## src/rtl/fm_tune_ctrl.sv

```systemverilog
// Retune and stereo-acquisition sequencer for the FM stereo receiver, paced by the sample strobe.
// Build option FM_TUNE_CTRL_SOFT_MUTE_EN: volume ramps step once per strobe; otherwise they jump in one clk.
module fm_tune_ctrl #(
  parameter int                   PHI_WIDTH      = 32,
  parameter int                   ERR_WIDTH      = 32,
  parameter int                   VOL_WIDTH      = 4,
  parameter logic [PHI_WIDTH-1:0] RESET_PHI      = '0,
  parameter int                   SETTLE_SAMPLES = 1024,
  parameter int                   LOCK_THRESH    = 65536,
  parameter int                   LOCK_COUNT     = 256,
  parameter int                   LOSS_COUNT     = 64,
  parameter int                   ACQ_TIMEOUT    = 8192
) (
  input  logic                        clk,
  input  logic                        areset,
  input  logic                        sample_valid,
  input  logic                        req_valid,
  input  logic [PHI_WIDTH-1:0]        req_phi_inc,
  output logic                        req_ready,
  input  logic signed [ERR_WIDTH-1:0] pilot_err,
  input  logic                        pilot_err_valid,
  input  logic [VOL_WIDTH-1:0]        volume_in,
  output logic [PHI_WIDTH-1:0]        phi_inc_o,
  output logic [VOL_WIDTH-1:0]        volume_o,
  output logic                        loop_hold_o,
  output logic                        stereo_o,
  output logic                        busy_o,
  output logic [2:0]                  state_o
);

  typedef enum logic [2:0] {
    IDLE      = 3'd0,
    RAMP_DOWN = 3'd1,
    RETUNE    = 3'd2,
    SETTLE    = 3'd3,
    ACQUIRE   = 3'd4,
    RAMP_UP   = 3'd5,
    RUN       = 3'd6
  } state_t;

  localparam int SET_W = $clog2(SETTLE_SAMPLES + 1);
  localparam int LCK_W = $clog2(LOCK_COUNT + 1);
  localparam int LOS_W = $clog2(LOSS_COUNT + 1);
  localparam int TMO_W = $clog2(ACQ_TIMEOUT + 1);

  localparam logic [ERR_WIDTH-1:0] ERR_MIN   = {1'b1, {(ERR_WIDTH-1){1'b0}}};
  localparam logic [ERR_WIDTH-1:0] ERR_MAX   = {1'b0, {(ERR_WIDTH-1){1'b1}}};
  localparam logic [ERR_WIDTH-1:0] THRESH_W  = ERR_WIDTH'(LOCK_THRESH);
  localparam logic [LCK_W-1:0]     LOCK_N    = LCK_W'(LOCK_COUNT);
  localparam logic [LOS_W-1:0]     LOSS_N    = LOS_W'(LOSS_COUNT);
  localparam logic [TMO_W-1:0]     TMO_N     = TMO_W'(ACQ_TIMEOUT);
  localparam logic [SET_W-1:0]     SETTLE_LAST = SET_W'(SETTLE_SAMPLES - 1);

  state_t               state;
  logic [PHI_WIDTH-1:0] phi_req;
  logic [SET_W-1:0]     settle_cnt;
  logic [LCK_W-1:0]     lock_cnt, lock_nxt;
  logic [LOS_W-1:0]     loss_cnt, loss_nxt;
  logic [TMO_W-1:0]     tmo_cnt, tmo_nxt;
  logic [ERR_WIDTH-1:0] err_abs;
  logic                 err_in;
  logic                 lock_hit, tmo_hit, loss_hit;

  assign state_o = state;

  // The most-negative error has no positive twin, so it saturates and always reads as out of threshold.
  always_comb begin
    err_abs = pilot_err[ERR_WIDTH-1] ? $unsigned(-pilot_err) : $unsigned(pilot_err);
    if ($unsigned(pilot_err) == ERR_MIN) err_abs = ERR_MAX;
    err_in = (err_abs < THRESH_W);
  end

  always_comb begin
    lock_nxt = lock_cnt;
    loss_nxt = loss_cnt;
    tmo_nxt  = tmo_cnt;
    if (pilot_err_valid) begin
      if (!err_in)               lock_nxt = '0;
      else if (lock_cnt != LOCK_N) lock_nxt = lock_cnt + 1'b1;
      if (err_in)                loss_nxt = '0;
      else if (loss_cnt != LOSS_N) loss_nxt = loss_cnt + 1'b1;
    end
    if (sample_valid && (tmo_cnt != TMO_N)) tmo_nxt = tmo_cnt + 1'b1;
    lock_hit = (lock_nxt == LOCK_N);
    loss_hit = (loss_nxt == LOSS_N);
    tmo_hit  = (tmo_nxt == TMO_N);
  end

  always_ff @(posedge clk or posedge areset) begin
    if (areset) begin
      state       <= SETTLE;
      phi_req     <= RESET_PHI;
      phi_inc_o   <= RESET_PHI;
      volume_o    <= '0;
      loop_hold_o <= 1'b1;
      stereo_o    <= 1'b0;
      req_ready   <= 1'b0;
      busy_o      <= 1'b1;
      settle_cnt  <= '0;
      lock_cnt    <= '0;
      loss_cnt    <= '0;
      tmo_cnt     <= '0;
    end else begin
      case (state)
        RAMP_DOWN: begin
          if (volume_o == '0) state <= RETUNE;
`ifdef FM_TUNE_CTRL_SOFT_MUTE_EN
          else if (sample_valid) volume_o <= volume_o - 1'b1;
`else
          else volume_o <= '0;
`endif
        end
        RETUNE: begin
          phi_inc_o   <= phi_req;
          loop_hold_o <= 1'b1;
          stereo_o    <= 1'b0;
          settle_cnt  <= '0;
          lock_cnt    <= '0;
          loss_cnt    <= '0;
          tmo_cnt     <= '0;
          state       <= SETTLE;
        end
        SETTLE: begin
          if (sample_valid) begin
            settle_cnt <= settle_cnt + 1'b1;
            if (settle_cnt == SETTLE_LAST) begin
              loop_hold_o <= 1'b0;
              state       <= ACQUIRE;
            end
          end
        end
        ACQUIRE: begin
          lock_cnt <= lock_nxt;
          tmo_cnt  <= tmo_nxt;
          // Lock is checked first so a lock landing on the timeout strobe still yields stereo.
          if (lock_hit) begin
            stereo_o <= 1'b1;
            state    <= RAMP_UP;
          end else if (tmo_hit) begin
            stereo_o <= 1'b0;
            state    <= RAMP_UP;
          end
        end
        RAMP_UP: begin
`ifdef FM_TUNE_CTRL_SOFT_MUTE_EN
          if (volume_o >= volume_in) begin
            volume_o  <= volume_in;
            state     <= RUN;
            req_ready <= 1'b1;
            busy_o    <= 1'b0;
          end else if (sample_valid) begin
            volume_o <= volume_o + 1'b1;
          end
`else
          volume_o  <= volume_in;
          state     <= RUN;
          req_ready <= 1'b1;
          busy_o    <= 1'b0;
`endif
        end
        RUN: begin
          volume_o <= volume_in;
          loss_cnt <= loss_nxt;
          if (loss_hit) stereo_o <= 1'b0;
          if (req_valid && req_ready) begin
            phi_req   <= req_phi_inc;
            state     <= RAMP_DOWN;
            req_ready <= 1'b0;
            busy_o    <= 1'b1;
          end
        end
        // IDLE and the spare encoding both recover by reloading the latched increment.
        default: state <= RETUNE;
      endcase
    end
  end

endmodule

```

## config.mk

```make
export PLATFORM = asap7
export DESIGN_NAME = fm_tune_ctrl
export DESIGN_NICKNAME = d
export VERILOG_FILES = /design/src/rtl/fm_tune_ctrl.sv
export SDC_FILE = /design/constraint.sdc
export NUM_CORES = 1
export LEC_CHECK = 0
export ABC_AREA = 1
export BUFFER_PORTS_ARGS = -buffer_cell BUFx2_ASAP7_75t_R
export CAP_MARGIN = 20
export CORE_AREA = 1.2 1.2 17.9 18.1
export CORNER = TC
export CTS_CLUSTER_DIAMETER = 8
export DETAILED_ROUTE_END_ITERATION = 16
export DIE_AREA = 0 0 19.1 19.3
export GPL_TIMING_DRIVEN = 1
export PLACE_DENSITY = 0.62
export REMOVE_ABC_BUFFERS = 1
export SYNTH_ARGS = -nofsm -noshare
export SYNTH_HDL_FRONTEND = slang
export SYNTH_SLANG_ARGS = --single-unit
export TNS_END_PERCENT = 30
```

## constraint.sdc

```tcl
# times in ps, capacitances in fF
create_clock -name clk -period 680 [get_ports clk]
set_input_delay 34 -clock clk [delete_from_list [all_inputs] [get_ports clk]]
set_output_delay 34 -clock clk [all_outputs]
set_load 2 [all_outputs]
```

==> results.py, run 1 <==
metrics = {
    "route": {
        "drc": 0,
        "wl_mm": 1.94,
        "vias": 7118,
        "m2Wirelength_um": 760,
        "wl_m3_um": 973,
        "drt-initial-drc-count": 144,
        "dr.pass1.iters": 4,
        "dr_wl_m4_um": 126,
        "ant_nets": 0,
        "wire_per_inst_um": 1.64,
        "viasPerCell": 6.03,
    },
    "cells_and_area": {
        "nets": 1118,
        "multi_input_area_um2": 50.0,
        "fillers": 1466,
        "final-seq-area_um2": 44.0,
        "area_growth_syn_to_layout_pct": 26.1,
        "drive_above_1_share_pct": 29.5,
        "antennaDiodeCount": 0,
        "post-route-util_pct": 45.9,
    },
    "timing": {
        "clock_skew_ps": 5.45,
        "drv_slew": 0,
        "tightest_slew_ps": 207,
        "fin_setup_tns_ps": 0,
        "rsz0062_at_grt": "false",
        "max_slew_margin_pct": 35.3,
        "period_minus_slack_ps": 443,
        "hold_viol_final": 0,
        "fmax_ghz": 2.26,
        "fin_crit_sh_pct": 65.1,
        "finalSetupViolations": 0,
    },
    "placement": {
        "numPortBuffers": 115,
        "routabilityCongestion": 0.534,
        "hpwl_mm": 1.46,
    },
    "grt": {
        "grt_max_degree": 67,
        "grt_pass1_vias": 6778,
        "grt_pass1_wl_mm": 3.17,
        "globalRouteOverflowTotal": 0,
        "grt_usage_pct": 6.51,
    },
    "synthesis": {
        "yosysSeqAreaShare_pct": 43.4,
        "synth_cell_types": 36,
        "synth.avg_cell_area_um2": 0.137,
        "synth-seq-cells": 116,
        "yosys_warnings": 1,
        "syn-cell-area_um2": 101,
        "netlist_instances": 737,
    },
    "power_and_ir_drop": {
        "cellPowerDensity_nw_per_um2": 3450,
        "leakage_uw": 0.102,
        "peakVddDrop_mv": 2.94,
    },
    "clock_network": {
        "h-tree-depth": 4,
        "cts_root_buf": "BUFx4",
        "ctsResizeCount": 0,
        "postCtsSetupBuffers": 0,
        "cts_made_buffers": 17,
        "cts_tree": "built",
        "clk_pin_slew_ps": 14,
        "clockBufferDepth": 2,
        "clk_latency_ps": 83,
        "clock_sinks": 116,
    },
    "setup_path": {
        "worstSetupStartpointType": "flop",
        "crit_chain": "INVx2 -> AND3x1 -> NOR2x1 -> INVx1 -> AOI21x1 -> OAI21x1 -> NAND2x2",
        "worstSetupEndpointType": "flop",
        "worst-endpoint-required_ps": 754,
        "cp.arrival_ps": 517,
        "cp_slowest_cell": "INVx1",
        "path_class": "flop to flop",
        "critical_path_peak_fanout": 18,
        "cpPeakStageDelay_ps": 87,
    },
    "worst_hold_path": {
        "hold_class": "input port to flop",
    },
    "run": {
        "drv_cap": 0,
    },
    "floorplan": {
        "die_area_um2": 369,
        "fp.dieH_um": 19.3,
        "fp.coreArea_um2": 278,
        "start_util_pct": 36.4,
        "io-pin-count": 116,
        "rows": 62,
        "die_x_um": 19.1,
    },
    "status": {
        "outcome": "finished clean",
    },
}
[cells in the final DEF (no fill, tap or decap), types with 2 or more instances in the layout]
master	count
AND4x1	7
DFFASRHQNx1	116
INVx3	3
NOR3x1	8
OA21x2	11
XNOR2x2	5
INVx4	2
NOR2x1	119
XOR2x2	29
BUFx10	18
AND3x1	32
OAI22x1	13
INVx5	5
TIEHIx1	116
AO32x1	12
NAND2x2	9
AND2x2	17
BUFx3	2
NAND3x1	15
OR4x1	3
AOI21x1	17
NAND2x1	42
OAI21x1	24
AOI22x1	2
NOR2x2	7
INVx1	119
OR3x1	4
BUFx2	192
INVx2	5
AO21x1	86
INVx6	2
AO22x1	6
[registers in the layout, summed over array words and instances (netlist names)]
signal and cells:
phi_inc_o 32, phi_req 32, tmo_cnt 14, settle_cnt 11, lock_cnt 9, loss_cnt 7
volume_o 4, state_o 3, busy_o 1, loop_hold_o 1, req_ready 1, stereo_o 1
[stage by stage]
| stage | hold slack [ps] | instances | power, µW | worst slack [ps] | instance area (µm²) |
|---|---|---|---|---|---|
| final | 3.87 | 1181 | 441 | 237 | 128 |
| after global routing | 0.0155 | 1181 | 455 | 216 | 128 |
| after CTS | 0.113 | 1175 | 445 | 233 | 127 |
| after detailed placement | 57.9 | 1073 | 217 | 193 | 117 |
| after global placement | 57.7 | 1073 | 216 | 196 | 117 |
| after floorplan | 41.9 | 831 | 203 | 179 | 105 |
[final timing paths]
path	start	end	slack, ps	depth (start not counted)
min in group asynchronous	areset	phi_inc_o[10]	5	3
worst max register to register	state_o[2]	stereo_o	237	7
worst min register to register	settle_cnt[3]	settle_cnt[3]	58	1
max in group asynchronous	areset	state_o[0]	508	4
worst min-delay path	volume_in[0]	volume_o[0]	4	4
worst max-delay path	state_o[2]	stereo_o	237	7
[timing repair]
item                                   in CTS  in global routing
setup endpoints to repair                   0                  0
hold buffers                               71                  6
endpoints found under the hold margin      74                  6
[Yosys cell counts]
library cell / instances / area share (%)
NAND2x2: 9 / 1.3
OR3x1: 4 / 0.35
OR4x1: 3 / 0.30
AND2x2: 17 / 1.5
BUFx2: 17 / 1.2
INVx2: 4 / 0.23
AOI21x1: 17 / 2.0
NAND2x1: 42 / 3.6
NOR2x2: 7 / 1.0
AOI22x1: 2 / 0.29
AOI211x1: 1 / 0.17
AND2x4: 1 / 0.14
NOR3x1: 8 / 1.3
BUFx5: 1 / 0.12
DFFASRHQNx1: 116 / 43
AND5x1: 1 / 0.12
OAI21x1: 24 / 2.8
BUFx6f: 1 / 0.14
BUFx3: 1 / 0.086
AO22x1: 6 / 0.78
TIEHIx1: 1 / 0.043
AND4x1: 7 / 0.71
XOR2x1: 1 / 0.17
BUFx4f: 1 / 0.12
AO32x1: 12 / 1.4
AND3x1: 32 / 2.8
XOR2x2: 29 / 4.6
OAI22x1: 13 / 1.9
NAND3x1: 15 / 2.4
NOR2x1: 119 / 10
NOR3x2: 1 / 0.29
AO21x1: 86 / 7.4
OA21x2: 11 / 1.1
INVx1: 121 / 5.2
OR5x1: 1 / 0.12
XNOR2x2: 5 / 0.79
[worst max-delay path, delay by kind of cell, from the launching register on]
kind | cells | cell delay [ps]
compound gates | 2 | 53
buf+inv | 2 | 120
flops | 1 | 81
simple gates | 3 | 176
[layout make-up]
cell class	count	share of cell area (%)
Multi-Input combinational cell	474	39.2
Tie cell	116	3.97
Timing Repair Buffer	195	11.2
Sequential cell	116	34.4
Clock inverter	12	1.08
Clock buffer	19	2.96
Inverter	125	4.36
Tap cell	124	2.83
[layer usage]
layer / part of all wire (%) / up-vias / track usage (%)
M7: 0 / - / 0
M6: 0 / 0 / 0
M5: 4.2 / 0 / 1.99
M4: 6.5 / 88 / 2.02
M3: 50 / 272 / 13.5
M2: 39 / 3882 / 14.2
M1: - / 2876 / -
[power by group]
group          total, µW  switching [µW]  internal [µW]  leakage, µW
combinational       58.2            32.8           25.3       0.0739
clock                221            96.0            125      0.00709
sequential           162            2.78            159       0.0211
total                441             132            309        0.102
[logic make-up (layout without fill, tap and decap cells)]
| logic type | count (synthesis) | in the layout | share of synthesized area, % |
|---|---|---|---|
| buffers and inverters | 146 | 351 | 7.14 |
| xor gates and xnor gates | 35 | 35 | 5.56 |
| other | 1 | 116 | 0.0432 |
| AOI/OAI and AO/OA | 172 | 172 | 17.7 |
| and+or+nand+nor | 267 | 267 | 26.1 |
| DFF | 116 | 116 | 43.4 |
Note: power is estimated with default switching activity, not from simulation.
==> run 2: changes to the inputs <==
--- a/config.mk
+++ b/config.mk
@@ -5,14 +5,14 @@
 export SDC_FILE = /design/constraint.sdc
 export NUM_CORES = 1
 export LEC_CHECK = 0
-export ABC_AREA = 1
+export ABC_AREA = 0
 export BUFFER_PORTS_ARGS = -buffer_cell BUFx2_ASAP7_75t_R
 export CAP_MARGIN = 20
-export CORE_AREA = 1.2 1.2 17.9 18.1
+export CORE_AREA = 1.2 1.2 17.1 17.3
 export CORNER = TC
 export CTS_CLUSTER_DIAMETER = 8
 export DETAILED_ROUTE_END_ITERATION = 16
-export DIE_AREA = 0 0 19.1 19.3
+export DIE_AREA = 0 0 18.3 18.5
 export GPL_TIMING_DRIVEN = 1
 export PLACE_DENSITY = 0.62
 export REMOVE_ABC_BUFFERS = 1
==> constraint.sdc (replaced) <==
# times in ps, capacitances in fF
create_clock -name clk -period 410 [get_ports clk]
set_input_delay 20.5 -clock clk [delete_from_list [all_inputs] [get_ports clk]]
set_output_delay 20.5 -clock clk [all_outputs]
set_load 2 [all_outputs]
==> run 2 against run 1 <==
Clock skew up 0.67 ps. Clock power up 57%. Combinational power up 89%. Worst setup slack worse by 210 ps. Die area down 8.2%. Critical path type unchanged. Largest cell class is now registers.
==> results.py, run 2 <==
metrics = {
    "status": {
        "outcome": "finished clean",
    },
    "synthesis": {
        "yosysSeqAreaShare_pct": 47.7,
        "synth-seq-cells": 116,
        "synth_top_area_share_pct": 47.7,
        "synth_cell_types": 36,
        "netlist_instances": 647,
        "yosys_warnings": 1,
        "ys_async_sr_fraction_pct": 100,
        "yosysMostFrequentCell": "DFFASRHQNx1",
        "syn-cell-area_um2": 92.2,
        "synth.avg_cell_area_um2": 0.143,
        "yosysTopAreaCell": "DFFASRHQNx1",
        "synth.area.top_cells": "DFFASRHQNx1 48%, OA21x2 9.7%, NAND2x1 7.8%, INVx1 3.8%, AO21x1 3.3%",
        "ys.flop_type": "DFFASRHQNx1",
        "synthTopCellsByCount": "116 x DFFASRHQNx1, 88 x OA21x2, 82 x NAND2x1",
    },
    "cells_and_area": {
        "drive_above_1_share_pct": 42.1,
        "fillers": 1340,
        "final_cell_mix": "230 x BUFx2, 116 x DFFASRHQNx1, 116 x TIEHIx1, 88 x OA21x2, 82 x NAND2x1",
        "top_regs": "phi_inc_o (32), phi_req (32), tmo_cnt (14)",
        "area_growth_syn_to_layout_pct": 31.7,
        "nets": 1072,
        "finalNonFillerCells": 1129,
        "antennaDiodeCount": 0,
        "multi_input_area_um2": 42.2,
        "final-seq-area_um2": 44.0,
        "layout_commonest_cell": "BUFx2",
    },
    "clock_network": {
        "clock_sinks": 116,
        "holdBufCountCts": 114,
        "postCtsSetupBuffers": 0,
        "h-tree-depth": 4,
        "clockBufferDepth": 2,
        "ctsResizeCount": 0,
        "cts_made_buffers": 17,
        "clk_pin_slew_ps": 16,
        "clk_latency_ps": 84,
        "cts_root_buf": "BUFx4",
        "cts_tree": "built",
    },
    "timing": {
        "max_slew_margin_pct": 48.5,
        "fin_crit_sh_pct": 93.2,
        "tightest_slew_ps": 165,
        "period_minus_slack_ps": 382,
        "drv_slew": 0,
        "hold_viol_final": 0,
        "clock_skew_ps": 6.13,
        "rsz0062_at_grt": "false",
        "whs_ps": 8.77,
        "fmax_ghz": 2.62,
        "finalSetupViolations": 0,
    },
    "setup_path": {
        "reg2reg_from": "tmo_cnt[5]",
        "cp-startpoint": "tmo_cnt[5]",
        "worst-endpoint-required_ps": 484,
        "critical_path_peak_fanout": 7,
        "cp.arrival_ps": 456,
        "worstSetupEndpointType": "flop",
        "worstSetupStartpointType": "flop",
        "rr_worst_depth": 8,
        "path_class": "flop to flop",
    },
    "route": {
        "viasPerCell": 6.35,
        "wl_mm": 1.88,
        "dr.pass1.iters": 4,
        "drt-initial-drc-count": 179,
        "ant_nets": 0,
        "wire_per_inst_um": 1.66,
        "drc": 0,
        "vias": 7168,
    },
    "floorplan": {
        "die_area_um2": 339,
        "fp.coreArea_um2": 252,
        "rows": 59,
        "io-pin-count": 116,
        "start_util_pct": 36.6,
        "die_x_um": 18.3,
        "fp.dieH_um": 18.5,
    },
    "grt": {
        "grt_usage_pct": 6.80,
        "grt_max_degree": 66,
        "grt_pass1_wl_mm": 3.10,
        "globalRouteOverflowTotal": 0,
        "grt_pass1_vias": 6691,
    },
    "placement": {
        "numPortBuffers": 115,
        "dpl.cell_count": 983,
        "routabilityCongestion": 0.533,
        "hpwl_mm": 1.29,
    },
    "worst_hold_path": {
        "min_path_cells": 5,
        "hold_class": "input port to flop",
        "worstHoldStart": "req_phi_inc[1]",
    },
    "power_and_ir_drop": {
        "leakage_uw": 0.0959,
        "cellPowerDensity_nw_per_um2": 6180,
        "peakVddDrop_mv": 2.83,
        "power_uw": 751,
    },
    "run": {
        "drv_cap": 0,
    },
}
==> run 2: cell types whose count changed in the layout (fill, tap and decap cells not counted), moves of 12 or more <==
cell / change
AND3x1: -13
AO21x1: -51
BUFx2: +38
BUFx3: +12
INVx1: -40
NAND2x1: +40
NAND3x1: -15
NOR2x1: -107
OA21x2: +77
OR2x2: +17
OR3x1: +31
OR4x1: +17
XOR2x2: -25
==> run 2: per-stage QoR <==
| step | instance area [µm²] | utilization (%) | setup slack (ps) | TNS (ps) |
|---|---|---|---|---|
| detailed placement | 108 | 43.0 | 26.4 | 0 |
| CTS | 121 | 48.2 | 26.9 | 0 |
| finish | 121 | 48.2 | 28.0 | 0 |
| global route | 121 | 48.2 | 17.3 | 0 |
| global placement | 108 | 43.0 | 31.9 | 0 |
| floorplan | 94.7 | - | -72.9 | -3983 |
==> run 2: worst max-delay path, cell delays in order, from the launching register on <==
cell	delay, ps
DFFASRHQNx1	72
OR3x1	35
OR5x1	50
OR4x2	59
OR5x1	59
XNOR2x1	30
OAI21x1	22
OAI21x1	14
AO32x1	30
==> run 2: routing by layer <==
| layer | routed length, µm | part of all wire [%] | vias to the layer above | global-route usage [%] |
|---|---|---|---|---|
| M1 | - | - | 2811 | - |
| M2 | 784 | 42 | 3967 | 15.8 |
| M3 | 881 | 47 | 335 | 13.0 |
| M4 | 159 | 8.5 | 55 | 2.68 |
| M5 | 51 | 2.7 | 0 | 1.87 |
| M6 | 0 | 0 | 0 | 0 |
| M7 | 0 | 0 | - | 0 |
==> run 2: area by class of cell <==
type                    count  share of cell area, %
repair buffers            248                   15.3
clock buffers              17                   2.77
well taps                 118                   2.83
clock inverters            14                   1.08
tie cells                 116                   4.18
multi-input cells         420                   34.7
flip-flops and latches    116                   36.2
inverters                  80                   2.91
==> run 2: final timing paths <==
path	end	slack (ps)
min in group asynchronous	phi_inc_o[16]	17
worst max register to register	stereo_o	28
worst min-delay path	phi_req[1]	9
worst max-delay path	stereo_o	28
max in group asynchronous	phi_req[29]	265
worst min register to register	tmo_cnt[12]	63
==> run 2: cells by family after synthesis <==
logic type      Yosys count  synth area share [%]
compound gates          183                  21.1
flops                   116                  47.7
xor+xnor                 11                  1.93
buf+inv                 110                  6.53
simple gates            226                  22.7
other cells               1                0.0474
==> run 2: power breakdown <==
group | internal, µW | switching [µW] | total [µW]
Combinational | 60.2 | 49.9 | 110
Clock | 188 | 159 | 348
Sequential | 276 | 17.0 | 293
==> run 3: changes to the inputs <==
--- a/config.mk
+++ b/config.mk
@@ -8,13 +8,13 @@
 export ABC_AREA = 0
 export BUFFER_PORTS_ARGS = -buffer_cell BUFx2_ASAP7_75t_R
 export CAP_MARGIN = 20
-export CORE_AREA = 1.2 1.2 17.1 17.3
+export CORE_AREA = 0.8 0.8 16.7 16.9
 export CORNER = TC
 export CTS_CLUSTER_DIAMETER = 8
 export DETAILED_ROUTE_END_ITERATION = 16
-export DIE_AREA = 0 0 18.3 18.5
+export DIE_AREA = 0 0 17.5 17.7
 export GPL_TIMING_DRIVEN = 1
-export PLACE_DENSITY = 0.62
+export PLACE_DENSITY = 0.64
 export REMOVE_ABC_BUFFERS = 1
 export SYNTH_ARGS = -nofsm -noshare
 export SYNTH_HDL_FRONTEND = slang
==> run 3 against run 2 <==
Routed wire length down 2.8%. Sequential power about the same. Worst setup slack better by 2.5 ps. Highest routed layer unchanged. Power up 1.5%. Critical path depth unchanged. Sequential cell count unchanged. Die area down 8.5%.
==> results.py, run 3 (same netlist as run 2, synthesis figures left out) <==
metrics = {
    "status": {
        "outcome": "finished clean",
    },
    "setup_path": {
        "cp.arrival_ps": 454,
        "crit_chain": "OR3x1 -> OR5x1 -> OR4x2 -> OR5x1 -> XNOR2x1 -> OAI21x1 -> OAI21x1 -> AO32x1",
        "critical_path_peak_fanout": 5,
        "worstSetupEndpointType": "flop",
        "path_class": "flop to flop",
        "cpPeakStageDelay_ps": 76,
        "cp_slowest_cell": "DFFASRHQNx1",
        "worstSetupStartpointType": "flop",
        "worst-endpoint-required_ps": 484,
    },
    "clock_network": {
        "holdBufCountCts": 115,
        "postCtsSetupBuffers": 0,
        "h-tree-depth": 4,
        "ctsResizeCount": 0,
        "cts_made_buffers": 17,
        "cts_tree": "built",
        "clk_pin_slew_ps": 15,
        "clk_latency_ps": 84,
        "clockBufferDepth": 2,
        "cts_root_buf": "BUFx4",
        "clock_sinks": 116,
    },
    "floorplan": {
        "die_x_um": 17.5,
        "die_area_um2": 310,
        "fp.dieH_um": 17.7,
        "fp.coreArea_um2": 253,
        "rows": 59,
        "io-pin-count": 116,
        "start_util_pct": 36.5,
    },
    "cells_and_area": {
        "nets": 1071,
        "post-route-util_pct": 48.1,
        "finalNonFillerCells": 1129,
        "area_growth_syn_to_layout_pct": 32.0,
        "drive_above_1_share_pct": 42.1,
        "final_cell_mix": "231 x BUFx2, 116 x DFFASRHQNx1, 116 x TIEHIx1, 88 x OA21x2, 82 x NAND2x1",
        "antennaDiodeCount": 0,
        "layout_commonest_cell": "BUFx2",
        "top_regs": "phi_inc_o (32), phi_req (32), tmo_cnt (14)",
    },
    "worst_hold_path": {
        "hold_class": "input port to asynchronous set/reset pin",
    },
    "route": {
        "drt-initial-drc-count": 139,
        "wl_m3_um": 880,
        "wl_mm": 1.82,
        "viasPerCell": 6.37,
        "wire_per_inst_um": 1.62,
        "m2Wirelength_um": 736,
        "dr_wl_m4_um": 164,
        "vias": 7192,
        "dr.pass1.iters": 4,
        "ant_nets": 0,
        "drc": 0,
    },
    "timing": {
        "hold_viol_final": 0,
        "fmax_ghz": 2.63,
        "whs_ps": 6.11,
        "rsz0062_at_grt": "false",
        "fin_crit_sh_pct": 92.6,
        "clock_skew_ps": 6.19,
        "finalSetupViolations": 0,
        "max_slew_margin_pct": 38.5,
        "tightest_slew_ps": 197,
        "drv_slew": 0,
        "period_minus_slack_ps": 380,
    },
    "power_and_ir_drop": {
        "peakVddDrop_mv": 3.15,
        "cellPowerDensity_nw_per_um2": 6260,
        "leakage_uw": 0.0959,
    },
    "placement": {
        "hpwl_mm": 1.22,
        "dpl.cell_count": 982,
        "routabilityCongestion": 0.539,
        "numPortBuffers": 115,
    },
    "grt": {
        "grt_pass1_vias": 6849,
        "grt_pass1_wl_mm": 3.08,
        "grt_max_degree": 66,
        "globalRouteOverflowTotal": 0,
        "grt_usage_pct": 7.35,
    },
    "run": {
        "drv_cap": 0,
    },
}
==> run 3: power breakdown <==
group / leakage (µW) / internal, µW / switching (µW) / total (µW)
clock: 0.00688 / 200 / 159 / 359
combinational: 0.0687 / 59.8 / 49.5 / 109
sequential: 0.0204 / 276 / 17.2 / 293
total: 0.0959 / 536 / 226 / 762
==> run 3: critical path, delay by kind of cell, from the launching register on <==
kind                      cells  cell delay, ps
DFF                           1              76
AOI/OAI and AO/OA             3              66
xor gates and xnor gates      1              30
and+or+nand+nor               4             195
==> run 3: cell type report <==
type                       count  area (µm²)
clock buffer                  19        3.65
timing repair buffer         247        18.4
tie                          116        5.07
clock inverter                13        1.43
inverter                      80        3.53
fill                        1315         131
sequential                   116        44.0
multi-input combinational    420        42.2
tap                          118        3.44
==> run 3: through the flow <==
step	TNS (ps)	instance area (µm²)	setup slack [ps]	total power, µW
CTS	0	122	30.0	769
global route	0	122	20.4	788
floorplan	-3983	94.7	-72.9	363
detailed placement	0	108	13.3	390
finish	0	122	30.5	762
global placement	0	108	15.7	390
==> run 3: metal layers <==
layer	vias to the layer above	share of wire (%)	global-route usage, %
M1	2810	-	-
M2	3978	40	17.4
M3	349	48	14.5
M4	55	9.0	2.35
M5	0	2.2	1.96
M6	0	0	0
M7	-	0	0
==> run 3: path summary, 6_finish.rpt <==
kind                                 end      startpoint  slack [ps]  cells past startpoint
setup / recovery                stereo_o      tmo_cnt[3]          30                      8
hold / removal             phi_inc_o[10]          areset           6                      4
setup reg to reg                stereo_o      tmo_cnt[3]          30                      8
hold reg to reg              tmo_cnt[12]     tmo_cnt[12]          64                      1
max in group asynchronous    phi_req[17]          areset         284                      5
min in group clk              phi_req[8]  req_phi_inc[8]           9                      5
